===== src/rtl/l1_mem_arbiter.sv =====
// l1_mem_arbiter: round-robin sharing of one line memory port between the L1 I-cache and D-cache,
// one transaction in flight, request fields captured at grant, optional per-transaction watchdog.
module l1_mem_arbiter #(
  parameter int ADDR_WIDTH     = 8,
  parameter int DATA_WIDTH_M   = 128,
  parameter int TIMEOUT_CYCLES = 64
) (
  input  logic                      clk,
  input  logic                      rst_n,
  input  logic                      i_req_valid_i,
  input  logic [ADDR_WIDTH-1:0]     i_req_addr_i,
  output logic                      i_resp_valid_o,
  output logic [DATA_WIDTH_M-1:0]   i_resp_rdata_o,
  output logic                      i_resp_err_o,
  input  logic                      d_req_valid_i,
  input  logic                      d_req_write_i,
  input  logic [ADDR_WIDTH-1:0]     d_req_addr_i,
  input  logic [DATA_WIDTH_M-1:0]   d_req_wdata_i,
  input  logic [DATA_WIDTH_M/8-1:0] d_req_wmask_i,
  output logic                      d_resp_valid_o,
  output logic [DATA_WIDTH_M-1:0]   d_resp_rdata_o,
  output logic                      d_resp_err_o,
  output logic                      mem_req_valid_o,
  output logic                      mem_req_write_o,
  output logic [ADDR_WIDTH-1:0]     mem_req_addr_o,
  output logic [DATA_WIDTH_M-1:0]   mem_req_wdata_o,
  output logic [DATA_WIDTH_M/8-1:0] mem_req_wmask_o,
  input  logic                      mem_resp_valid_i,
  input  logic [DATA_WIDTH_M-1:0]   mem_resp_rdata_i
);
  localparam int MW = DATA_WIDTH_M / 8;
  localparam int TW = TIMEOUT_CYCLES > 0 ? $clog2(TIMEOUT_CYCLES + 1) : 1;
  typedef enum logic [1:0] {IDLE, BUSY, DONE} state_t;
  state_t                  state_q, state_d;
  logic                    last_d_q, last_d_d, own_d_q, own_d_d, write_q, write_d;
  logic [ADDR_WIDTH-1:0]   addr_q, addr_d;
  logic [DATA_WIDTH_M-1:0] wdata_q, wdata_d, i_rdata_q, i_rdata_d, d_rdata_q, d_rdata_d;
  logic [MW-1:0]           wmask_q, wmask_d;
  logic [TW-1:0]           timer_q, timer_d;
  logic                    i_err_q, i_err_d, d_err_q, d_err_d;
  logic                    pick_d, timeout, finish, rsp_err;
  logic [DATA_WIDTH_M-1:0] rsp_rdata;
  // D wins only when alone or when I was the last one served
  assign pick_d    = d_req_valid_i && (!i_req_valid_i || !last_d_q);
  assign timeout   = TIMEOUT_CYCLES != 0 && timer_q == TW'(TIMEOUT_CYCLES - 1);
  assign finish    = mem_resp_valid_i || timeout;
  assign rsp_err   = !mem_resp_valid_i;
  assign rsp_rdata = (mem_resp_valid_i && !write_q) ? mem_resp_rdata_i : '0;
  always_comb begin
    state_d   = state_q;
    last_d_d  = last_d_q;
    own_d_d   = own_d_q;
    write_d   = write_q;
    addr_d    = addr_q;
    wdata_d   = wdata_q;
    wmask_d   = wmask_q;
    timer_d   = timer_q;
    i_rdata_d = i_rdata_q;
    i_err_d   = i_err_q;
    d_rdata_d = d_rdata_q;
    d_err_d   = d_err_q;
    if (state_q == IDLE && (i_req_valid_i || d_req_valid_i)) begin
      state_d  = BUSY;
      own_d_d  = pick_d;
      last_d_d = pick_d;
      write_d  = pick_d && d_req_write_i;
      addr_d   = pick_d ? d_req_addr_i : i_req_addr_i;
      wdata_d  = write_d ? d_req_wdata_i : '0;
      wmask_d  = write_d ? d_req_wmask_i : '0;
      timer_d  = '0;
    end else if (state_q == BUSY && finish) begin
      state_d   = DONE;
      i_rdata_d = own_d_q ? i_rdata_q : rsp_rdata;
      i_err_d   = own_d_q ? i_err_q : rsp_err;
      d_rdata_d = own_d_q ? rsp_rdata : d_rdata_q;
      d_err_d   = own_d_q ? rsp_err : d_err_q;
    end else if (state_q == BUSY) begin
      timer_d = timer_q == '1 ? timer_q : timer_q + 1'b1;
    end else if (state_q == DONE) begin
      state_d = IDLE;
    end
  end
  always_ff @(posedge clk) begin
    if (!rst_n) begin
      state_q   <= IDLE;
      last_d_q  <= 1'b1;
      own_d_q   <= 1'b0;
      write_q   <= 1'b0;
      addr_q    <= '0;
      wdata_q   <= '0;
      wmask_q   <= '0;
      timer_q   <= '0;
      i_rdata_q <= '0;
      i_err_q   <= 1'b0;
      d_rdata_q <= '0;
      d_err_q   <= 1'b0;
    end else begin
      state_q   <= state_d;
      last_d_q  <= last_d_d;
      own_d_q   <= own_d_d;
      write_q   <= write_d;
      addr_q    <= addr_d;
      wdata_q   <= wdata_d;
      wmask_q   <= wmask_d;
      timer_q   <= timer_d;
      i_rdata_q <= i_rdata_d;
      i_err_q   <= i_err_d;
      d_rdata_q <= d_rdata_d;
      d_err_q   <= d_err_d;
    end
  end
  assign mem_req_valid_o = state_q == BUSY;
  assign mem_req_write_o = write_q;
  assign mem_req_addr_o  = addr_q;
  assign mem_req_wdata_o = wdata_q;
  assign mem_req_wmask_o = wmask_q;
  assign i_resp_valid_o  = state_q == DONE && !own_d_q;
  assign d_resp_valid_o  = state_q == DONE && own_d_q;
  assign i_resp_rdata_o  = i_rdata_q;
  assign i_resp_err_o    = i_err_q;
  assign d_resp_rdata_o  = d_rdata_q;
  assign d_resp_err_o    = d_err_q;
endmodule

===== config.mk =====
export PLATFORM = ihp-sg13g2
export DESIGN_NAME = l1_mem_arbiter
export DESIGN_NICKNAME = d
export VERILOG_FILES = /design/src/rtl/l1_mem_arbiter.sv
export SDC_FILE = /design/constraint.sdc
export NUM_CORES = 1
export LEC_CHECK = 0
export BUFFER_PORTS_ARGS = -buffer_cell sg13g2_buf_2
export CAP_MARGIN = 20
export CORE_ASPECT_RATIO = 0.9
export CORE_UTILIZATION = 45
export DETAILED_ROUTE_END_ITERATION = 7
export PLACE_DENSITY = 0.72
export SLEW_MARGIN = 10
export SYNTH_ARGS = -nofsm -noshare
export SYNTH_HDL_FRONTEND = slang
export SYNTH_SLANG_ARGS = --single-unit

===== constraint.sdc =====
create_clock -name clk -period 3.23 [get_ports clk]
set_clock_uncertainty 0.15 [all_clocks]
set_input_delay 0.1615 -clock clk [delete_from_list [all_inputs] [get_ports clk]]
set_output_delay 0.1615 -clock clk [all_outputs]
set_load 0.05 [all_outputs]

==> results of run 1 <==
flip-flops by register name, summed over array words and instances (netlist names), 2 cells and up:
| register | flops |
|---|---|
| i_resp_rdata_o | 128 |
| timer_q | 7 |
| mem_req_addr_o | 8 |
| mem_req_wdata_o | 128 |
| mem_req_wmask_o | 16 |
| state_q | 2 |
| d_resp_rdata_o | 128 |
power breakdown:
group          internal (mW)  switching [mW]  total, mW
clock                   2.92            1.58       4.50
combinational          0.540           0.858       1.40
sequential              7.28          0.0695       7.35
total                   10.7            2.50       13.3
cell families after synthesis:
| group | count (synthesis) | share of synthesized area |
|---|---|---|
| other | 1 | 0.000187 |
| DFF | 422 | 0.533 |
| buffers and inverters | 597 | 0.145 |
| muxes | 3 | 0.00140 |
| and+or+nand+nor | 460 | 0.100 |
| AOI/OAI and AO/OA | 675 | 0.220 |
repair_timing:
action,4_1_cts,5_1_grt
hold buffers,297,0
endpoints found under the setup margin,0,0
hold endpoints to repair,412,0
worst max path at each step:
stage | from | endpoint | slack (ns) | cells past startpoint
global placement | state_q[0]$_SDFFE_PN0P_ | i_resp_rdata_o[52]$_SDFFE_PN0P_ | 1.24 | 8
detailed placement | rst_n | d_resp_rdata_o[46]$_SDFFE_PN0P_ | 1.15 | 9
finish | i_req_valid_i | mem_req_wdata_o[37]$_SDFFE_PN0P_ | 0.99 | 11
CTS | rst_n | d_resp_rdata_o[46]$_SDFFE_PN0P_ | 1.11 | 10
floorplan | state_q[1]$_SDFFE_PP0P_ | d_resp_rdata_o[100]$_SDFFE_PN0P_ | 1.87 | 10
global route | state_q[0]$_SDFFE_PN0P_ | i_resp_rdata_o[62]$_SDFFE_PN0P_ | 0.90 | 8
through the flow:
| stage | power [mW] | setup WS, ns | std cells |
|---|---|---|---|
| floorplan | 8.22 | 1.87 | 2579 |
| global route | 13.6 | 0.901 | 3725 |
| global placement | 8.50 | 1.24 | 3362 |
| detailed placement | 8.52 | 1.15 | 3362 |
| CTS | 13.2 | 1.11 | 3725 |
| finish | 13.3 | 0.991 | 3725 |
worst reg2reg max path, stage by stage (launching register included):
cell and delay (ns):
dfrbpq_1 0.21, nor2_2 0.10, and4_1 0.23, nand2_1 0.22, buf_2 0.18, buf_2 0.15, buf_1 0.19, buf_1 0.20
buf_1 0.21, o21ai_1 0.17
layout by cell type, fill, tap and decap left out:
cell	count
a21o_2	200
and4_1	2
nor2b_1	6
nand3_1	257
a21oi_1	64
buf_1	259
nand2b_1	2
mux2_1	3
inv_2	2
nand3b_1	2
and3_1	2
nand4_1	2
a21o_1	57
nor3_1	4
dlygate4sd3_1	297
a22oi_1	8
nor2_2	1
buf_8	1
dfrbpq_1	422
or2_1	2
nor4_1	2
nand2_1	166
buf_2	713
inv_1	406
nor2_1	6
a21oi_2	200
o21ai_1	146
and2_1	6
tiehi	422
buf_16	65
routing by layer:
metal   share of wire  track usage
Metal4          0.058       0.0109
Metal2           0.50        0.320
Metal5         0.0051      0.00150
Metal3           0.44        0.216
area by class of cell:
| type | count | area [µm²] | area share |
|---|---|---|---|
| clock inverters | 1 | 7.26 | 0.000133 |
| clock buffers | 65 | 2950 | 0.0540 |
| tie cells | 422 | 3060 | 0.0561 |
| repair buffers | 1270 | 13200 | 0.242 |
| multi-input cells | 1138 | 12500 | 0.228 |
| flip-flops and latches | 422 | 20700 | 0.379 |
| inverters | 407 | 2220 | 0.0406 |
==> flow_summary.ini, run 1 <==
[timing]
final_setup_violation_count = 0
worst_slew_pin_slew_ns = 0.406
final_min_period_over_clock_period = 0.693
timing.final.hold_violations = 0
setup-tns-final_ns = 0
rsz0062_at_grt = no
min_period_ns = 2.24
slew-limit-headroom = 0.838
number_of_max_fanout_violations_in_the_final_report = 0
timing_max_transition_violations_final = 0
timing.fmax_mhz = 447
worst_hold_slack_ns = 0.120

[hold_path]
hold_crit_start = timer_q[6]$_SDFFE_PP0P_
timing.hold.worst_endpoint = timer_q[6]$_SDFFE_PP0P_
holdPathStages = 1
worst_min_delay_path_category = register to register

[route]
drc = 0
metal3_wirelength_um = 50500
metal4RoutedLength_um = 6620
detail_route.wirelength.metal2_um = 57000
wire_per_inst_um = 30.8
drtIter0Drc = 1515
num_vias = 20400
ant_nets = 0
vias_per_cell = 5.49
dr.pass1.iters = 7
routed_wirelength_um = 115000

[grt]
grt_pass1_wl_um = 168000
grt_pass1_vias = 21200
grt_max_degree = 9
grt.total_usage = 0.135
grt_antenna_before_repair = 0
grt-ovfl-total = 0

[clock_network]
postCtsSetupBuffers = 0
clk_transition_reported_paths_ns = 0.02
worstSkewPairLatency_ns = 0.30
cts_tree = built
h_tree_depth = 3
max-clock-path-buffers = 3
count_of_clock_tree_sinks = 422
numCtsBuffers = 62
cts.repair.resized = 0
cts_root_buf = buf_16

[setup_path]
crit_path_max_incr_delay_ns = 0.39
arrival_time_at_the_worst_endpoint_ns = 2.23
timing_worst_setup_path_type = primary input to register
crit_chain = dlygate4sd3_1, buf_2, nand2_1, and4_1, nand2_1, buf_2, buf_2, buf_1, buf_1, buf_1, o21ai_1
cp_data_required_time_ns = 3.22
crit-reg2reg-launch = state_q[0]$_SDFFE_PN0P_
reg2reg_to = mem_req_wdata_o[37]$_SDFFE_PN0P_
worstPathMaxFanout = 8
critPathCaptureType = register
worst_path_dominant_cell_family = buffers and inverters
critPathBufInv = 7
r2r.worst_path.cells = 9
timing.reg2reg.setup_slack_ns = 1.05
startpoint_type = primary input
slowest_cell_on_the_critical_path = dlygate4sd3_1

[final_layout]
utilization = 0.640
design_area_um2 = 54600
drive_above_1_share = 0.317
layout.nets = 4017
area_growth_syn_to_layout_pct = 40.8
diodes = 0
fill_cells = 4022

[floorplanning]
die_footprint_um2 = 108000
dieHeight_um = 313
core-area_um2 = 85300
floorplan.tapcells = 0
core.rowCount = 73
io_pins = 708
start_util = 0.455
floorplan.die.width_um = 344

[power_and_ir_drop]
leakage_nw = 2370
power_density_nw_per_um2 = 243
power.ir.vdd_worst_mv = 4.68

[synthesis]
synth.ff_latch_count = 422
postSynthCellCount = 2158
yosys-top-cells-area = dfrbpq_1 (53%), a21o_2 (7.5%), a21oi_2 (7.5%), nand3_1 (6.0%), inv_1 (5.7%)
synth_top_cells_by_count = dfrbpq_1 (422), inv_1 (406), nand3_1 (257), a21o_2 (200), a21oi_2 (200)
ys_types = 30
synth_top_area_frac = 0.533
synthDominantAreaCellType = dfrbpq_1
yosys.cell_count.top_type = dfrbpq_1
sequential_fraction_of_the_synthesis_area = 0.533
synth_area_um2 = 38800
synth-warning-count = 1
synth.avg_cell_area_um2 = 18.0
yosys_most_used_dff = dfrbpq_1

[placement]
dp_hpwl_um = 84100
buffer_ports.inserted = 707
placed_area_um2 = 46800
routabilityCongestion = 0.712

[job]
max_cap_violations = 0

[status]
outcome = finished, final reports clean
No activity file was read; power rests on OpenSTA's default activity.
==> inputs of run 2 (changes only) <==
--- a/config.mk
+++ b/config.mk
@@ -5,6 +5,7 @@
 export SDC_FILE = /design/constraint.sdc
 export NUM_CORES = 1
 export LEC_CHECK = 0
+export ABC_AREA = 1
 export BUFFER_PORTS_ARGS = -buffer_cell sg13g2_buf_2
 export CAP_MARGIN = 20
 export CORE_ASPECT_RATIO = 0.9
==> constraint.sdc (replaced) <==
create_clock -name clk -period 2.3 [get_ports clk]
set_clock_uncertainty 0.15 [all_clocks]
set_input_delay 0.115 -clock clk [delete_from_list [all_inputs] [get_ports clk]]
set_output_delay 0.115 -clock clk [all_outputs]
set_load 0.05 [all_outputs]
==> run 2 against run 1 <==
Against the previous run: sequential share of layout area increased by 0.14 points; first-iteration DRC count fell by 3.0%; clock power up 40%; hold slack lost 0.082 ns; via count grew 0.60%; non-clock buffer count shrank 11; sequential power grew 46%; register-to-register slack worse by 0.77 ns; global-route usage decreased by 0.11 points; wire length shrank 2.9%; final cell count grew 6.3%; critical endpoint is now mem_req_wdata_o[25]$_SDFFE_PN0P_; largest cell class unchanged.
==> flow_summary.ini, run 2 <==
[power_and_ir_drop]
power_density_nw_per_um2 = 364
intPower_mw = 15.6
leakage_nw = 2240
power_frac_comb = 0.144
switching_power_mw = 4.20
power.sequential.fraction = 0.538
p_clk_frac = 0.318
power.ir.vdd_worst_mv = 9.51
sw_frac_of_total = 0.212

[synthesis]
ys_types = 24
synth.avg_cell_area_um2 = 15.9
synth-compound-area-share = 0.0418
multiplexer_share_of_the_synthesized_area = 0
yosys_most_used_dff = dfrbpq_1
synth-warning-count = 1
synth.ff_latch_count = 422
yosys.cell_count.top_type = nand2_1
sequential_fraction_of_the_synthesis_area = 0.546
largest_family_of_logic_cells_by_synthesized_area = simple AND/OR/NAND/NOR gates
synth-xor-area-share = 0
synth_top_area_frac = 0.546
synth_top_cells_by_count = nand2_1 (553), dfrbpq_1 (422), nor2_1 (311), inv_1 (276), nand2_2 (202)
postSynthCellCount = 2389
synthDominantAreaCellType = dfrbpq_1
synth_area_um2 = 37900
synthSimpleGateAreaFrac = 0.304
yosys-top-cells-area = dfrbpq_1 (55%), nand2_1 (11%), nor2_1 (6.0%), nand2_2 (5.8%), nand4_1 (4.3%)

[final_layout]
drive_above_1_share = 0.272
area_growth_syn_to_layout_pct = 43.6
fill_cells = 3961
layout.cells.most_common_list = buf_2 (723), nand2_1 (553), dfrbpq_1 (422), tiehi (422), nor2_1 (310)
layout.nets = 4253
utilization = 0.655
diodes = 0
design_area_um2 = 54400
layout.cells.most_common = buf_2

[setup_path]
crit_path_frequent_cell = buf_1
cp_data_required_time_ns = 2.29
slowest_cell_on_the_critical_path = nand2_1
crit-reg2reg-launch = state_q[0]$_SDFFE_PN0P_
arrival_time_at_the_worst_endpoint_ns = 2.01
timing_worst_setup_path_type = register to register
startpoint_type = register
worstPathMaxFanout = 8
worst_path_dominant_cell_family = simple AND/OR/NAND/NOR gates
crit_path_max_incr_delay_ns = 0.31
critPathBufInv = 3
crit_start = state_q[0]$_SDFFE_PN0P_
crit_chain = nor3_2, nand2_2, nor2_2, nand2_1, buf_1, buf_1, buf_1, o21ai_1
critPathCaptureType = register

[route]
num_vias = 20600
drc = 0
vias_per_cell = 5.19
wire_per_inst_um = 28.2
ant_nets = 0
dr.pass1.iters = 5
drtIter0Drc = 1470
routed_wirelength_um = 112000

[floorplanning]
dieHeight_um = 310
core-area_um2 = 83100
die_footprint_um2 = 106000
floorplan.die.width_um = 341
floorplan.tapcells = 0
io_pins = 708
core.rowCount = 72
start_util = 0.456

[grt]
grt_pass1_wl_um = 162000
grt_antenna_before_repair = 0
grt.total_usage = 0.134
grt_max_degree = 9
grt_pass1_vias = 20800
grt-ovfl-total = 0

[timing]
rsz0062_at_grt = no
worst_slew_pin_slew_ns = 0.708
final_min_period_over_clock_period = 0.880
timing_max_transition_violations_final = 0
timing.final.hold_violations = 0
final_setup_violation_count = 0
number_of_max_fanout_violations_in_the_final_report = 0
timing.fmax_mhz = 494
setup-tns-final_ns = 0
slew-limit-headroom = 0.718
min_period_ns = 2.02

[clock_network]
max-clock-path-buffers = 3
numCtsBuffers = 62
count_of_clock_tree_sinks = 422
worstSkewPairLatency_ns = 0.29
cts_tree = built
cts_root_buf = buf_16
clk_transition_reported_paths_ns = 0.03
h_tree_depth = 3

[placement]
placed_area_um2 = 46900
dp_hpwl_um = 82100
routabilityCongestion = 0.634
buffer_ports.inserted = 707

[status]
outcome = finished, final reports clean

[job]
max_cap_violations = 0

[hold_path]
worst_min_delay_path_category = primary input to register
hold_crit_start = mem_resp_rdata_i[10]
-- run 2: repair_timing --
action | 4_1_cts | 5_1_grt
resized for setup | 0 | 1
hold buffers | 279 | 0
hold endpoints to repair | 345 | 0
setup buffers | 0 | 0
setup endpoints to repair | 0 | 2
-- run 2: final timing paths --
check,depth (start not counted),slack [ns],endpoint
worst min-delay path,5,0.04,d_resp_rdata_o[10]$_SDFFE_PN0P_
worst max-delay path,8,0.28,mem_req_wdata_o[25]$_SDFFE_PN0P_
worst max register to register,8,0.28,mem_req_wdata_o[25]$_SDFFE_PN0P_
worst min register to register,2,0.13,timer_q[6]$_SDFFE_PP0P_
-- run 2: through the flow --
stage               std cells  power, mW  setup WS [ns]  hold WS [ns]
CTS                      3961       19.8          0.158       0.00367
floorplan                2810       12.4          0.993        0.0750
finish                   3961       19.8          0.277        0.0382
global placement         3615       13.2          0.214         0.125
detailed placement       3616       13.2          0.242         0.127
global route             3961       20.4         0.0736       0.00363
-- run 2: per-layer routing --
layer / wire [µm] / GRT usage / vias to the layer above
Metal5: 125 / 0 / -
Metal2: 54700 / 0.319 / 9326
Metal4: 6200 / 0.00855 / 20
Metal3: 50500 / 0.217 / 803
Metal1: - / - / 10400
-- run 2: cells by family (layout without fill, tap and decap cells) --
| group | count (synthesis) | after routing |
|---|---|---|
| buffers and inverters | 450 | 1601 |
| and+or+nand+nor | 1343 | 1343 |
| AOI/OAI and AO/OA | 173 | 173 |
| other | 1 | 422 |
| DFF | 422 | 422 |
-- run 2: worst reg2reg max path, stage delays in order, from the launching register on --
cell	delay [ns]
dfrbpq_1	0.21
nor3_2	0.19
nand2_2	0.15
nor2_2	0.18
nand2_1	0.31
buf_1	0.19
buf_1	0.14
buf_1	0.19
o21ai_1	0.16
-- run 2: final cells by class --
cell class	instances	area (µm²)	share of cell area
Multi-Input combinational cell	1516	13100	0.241
Sequential cell	422	20700	0.380
Tie cell	422	3060	0.0563
Inverter	276	1500	0.0276
Timing Repair Buffer	1259	13100	0.241
Clock buffer	65	2950	0.0542
Clock inverter	1	7.26	0.000133
-- run 2: power groups by stage --
stage | Sequential [mW] | Combinational [mW] | Clock [mW]
2_1_floorplan | 11.3 | 1.09 | 0
3_3_place_gp | 10.7 | 2.45 | 0
3_5_place_dp | 10.7 | 2.47 | 0
4_1_cts | 10.7 | 2.79 | 6.32
5_1_grt | 10.7 | 3.07 | 6.60
6_report | 10.7 | 2.86 | 6.30
==> inputs of run 3 (changes only) <==
==> constraint.sdc (replaced) <==
create_clock -name clk -period 1.9 [get_ports clk]
set_clock_uncertainty 0.15 [all_clocks]
set_input_delay 0.095 -clock clk [delete_from_list [all_inputs] [get_ports clk]]
set_output_delay 0.095 -clock clk [all_outputs]
set_load 0.05 [all_outputs]
==> run 3 against run 2 <==
Against the previous run: maximum frequency increased by 15%; clock power increased by 21%; setup slack got worse by 0.13 ns; global-route usage increased by 0.19 points; critical path type unchanged; highest routed layer unchanged.
==> flow_summary.ini, run 3 (synthesis results as in run 2) <==
[status]
outcome = finished, final reports clean

[route]
dr.pass1.iters = 5
routed_wirelength_um = 113000
num_vias = 20900
drc = 0
vias_per_cell = 5.23
drtIter0Drc = 1307
ant_nets = 0
wire_per_inst_um = 28.4

[clock_network]
worstSkewPairLatency_ns = 0.29
cts_root_buf = buf_16
clk_transition_reported_paths_ns = 0.03
numCtsBuffers = 62
count_of_clock_tree_sinks = 422
cts_tree = built
max-clock-path-buffers = 3
h_tree_depth = 3

[timing]
finalWorstSetupSlack_ns = 0.145
final_setup_violation_count = 0
min_period_ns = 1.76
timing.final.hold_violations = 0
worst_slew_pin_slew_ns = 0.343
rsz0062_at_grt = no
timing.fmax_mhz = 570
slew-limit-headroom = 0.863
final_min_period_over_clock_period = 0.924
timing_max_transition_violations_final = 0
setup-tns-final_ns = 0
number_of_max_fanout_violations_in_the_final_report = 0

[hold_path]
worst_min_delay_path_category = primary input to register

[setup_path]
timing_worst_setup_path_type = register to register
crit_path_max_incr_delay_ns = 0.40
worst_path_dominant_cell_family = buffers and inverters
critPathCaptureType = register
worstPathMaxFanout = 7
crit_path_frequent_cell = nand2_2
slowest_cell_on_the_critical_path = dlygate4sd3_1
critPathBufInv = 3
arrival_time_at_the_worst_endpoint_ns = 1.77
startpoint_type = register
cp_data_required_time_ns = 1.92
crit_chain = nor3_2, nand2_2, nor2_2, nand2_2, buf_2, buf_4, o21ai_1, dlygate4sd3_1

[power_and_ir_drop]
leakage_nw = 2220
power_density_nw_per_um2 = 438
power.ir.vdd_worst_mv = 18.4

[placement]
buffer_ports.inserted = 707
dp_hpwl_um = 82000
routabilityCongestion = 0.634
placed_area_um2 = 47300
post-place-ws_ns = -0.00146

[floorplanning]
die_footprint_um2 = 106000
floorplan.die.width_um = 341
core.rowCount = 72
start_util = 0.456
floorplan.tapcells = 0
dieHeight_um = 310
core-area_um2 = 83100
io_pins = 708

[final_layout]
layout.cells.most_common = buf_2
fill_cells = 3865
diodes = 0
layout.nets = 4282
design_area_um2 = 55100
drive_above_1_share = 0.284
area_growth_syn_to_layout_pct = 45.5
layout.cells.most_common_list = buf_2 (753), nand2_1 (552), dfrbpq_1 (422), tiehi (422), nor2_1 (310)

[job]
max_cap_violations = 0

[grt]
grt_antenna_before_repair = 0
grt_pass1_vias = 21200
grt_pass1_wl_um = 164000
grt.total_usage = 0.135
grt-ovfl-total = 0
grt_max_degree = 9
run 3: changes by cell type in the layout (fill, tap and decap cells not counted), sizes merged:
| cell | change |
|---|---|
| buf | +14 |
| dlygate4sd3 | +15 |
run 3: final cells by class:
cell class | instances | area [µm²] | share of cell area
sequential | 422 | 20700 | 0.375
clock inverter | 1 | 7.26 | 0.000132
inverter | 276 | 1500 | 0.0273
timing repair buffer | 1288 | 13800 | 0.250
clock buffer | 65 | 2950 | 0.0535
multi-input combinational | 1516 | 13100 | 0.238
tie | 422 | 3060 | 0.0556
run 3: final timing paths:
path	from	end	slack, ns	depth (start not counted)
max	state_q[0]$_SDFFE_PN0P_	mem_req_wdata_o[115]$_SDFFE_PN0P_	0.14	8
min	d_req_valid_i	last_d_q$_SDFFE_PN1P_	0.04	5
max reg2reg	state_q[0]$_SDFFE_PN0P_	mem_req_wdata_o[115]$_SDFFE_PN0P_	0.14	8
min reg2reg	mem_req_wdata_o[57]$_SDFFE_PN0P_	mem_req_wdata_o[57]$_SDFFE_PN0P_	0.14	2
run 3: what timing repair did:
item                                    CTS  global route
endpoints found under the setup margin   12            31
setup buffers                             0             1
cloned                                    0             0
hold buffers                            294             0
hold endpoints to repair                381             0
pin swaps                                 0             1
resized for setup                         3             5
run 3: per-stage QoR:
stage	utilization	power, mW	hold slack [ns]	cells
2_1_floorplan	-	15.0	0.0550	2810
3_3_place_gp	0.569	16.0	0.119	3627
3_5_place_dp	0.570	16.1	0.119	3629
4_1_cts	0.663	24.0	0.00261	3989
5_1_grt	0.663	24.8	0.0243	3990
6_report	0.663	24.1	0.0444	3990
run 3: per-layer routing:
metal	track usage	wire length, µm	vias up
Metal5	0.000193	168	-
Metal4	0.0105	6510	20
Metal3	0.221	51000	841
Metal2	0.320	55700	9517
Metal1	-	-	10500
run 3: worst register-to-register path, stage delays in order, from the launching register on:
cell and delay, ns:
dfrbpq_1 0.21, nor3_2 0.15, nand2_2 0.10, nor2_2 0.15, nand2_2 0.11, buf_2 0.13
buf_4 0.11, o21ai_1 0.12, dlygate4sd3_1 0.40
run 3: where the power goes:
group	total, mW	switching, mW	internal, mW
clock network	7.64	2.67	4.97
registers	12.9	0.201	12.7
logic	3.57	2.25	1.33
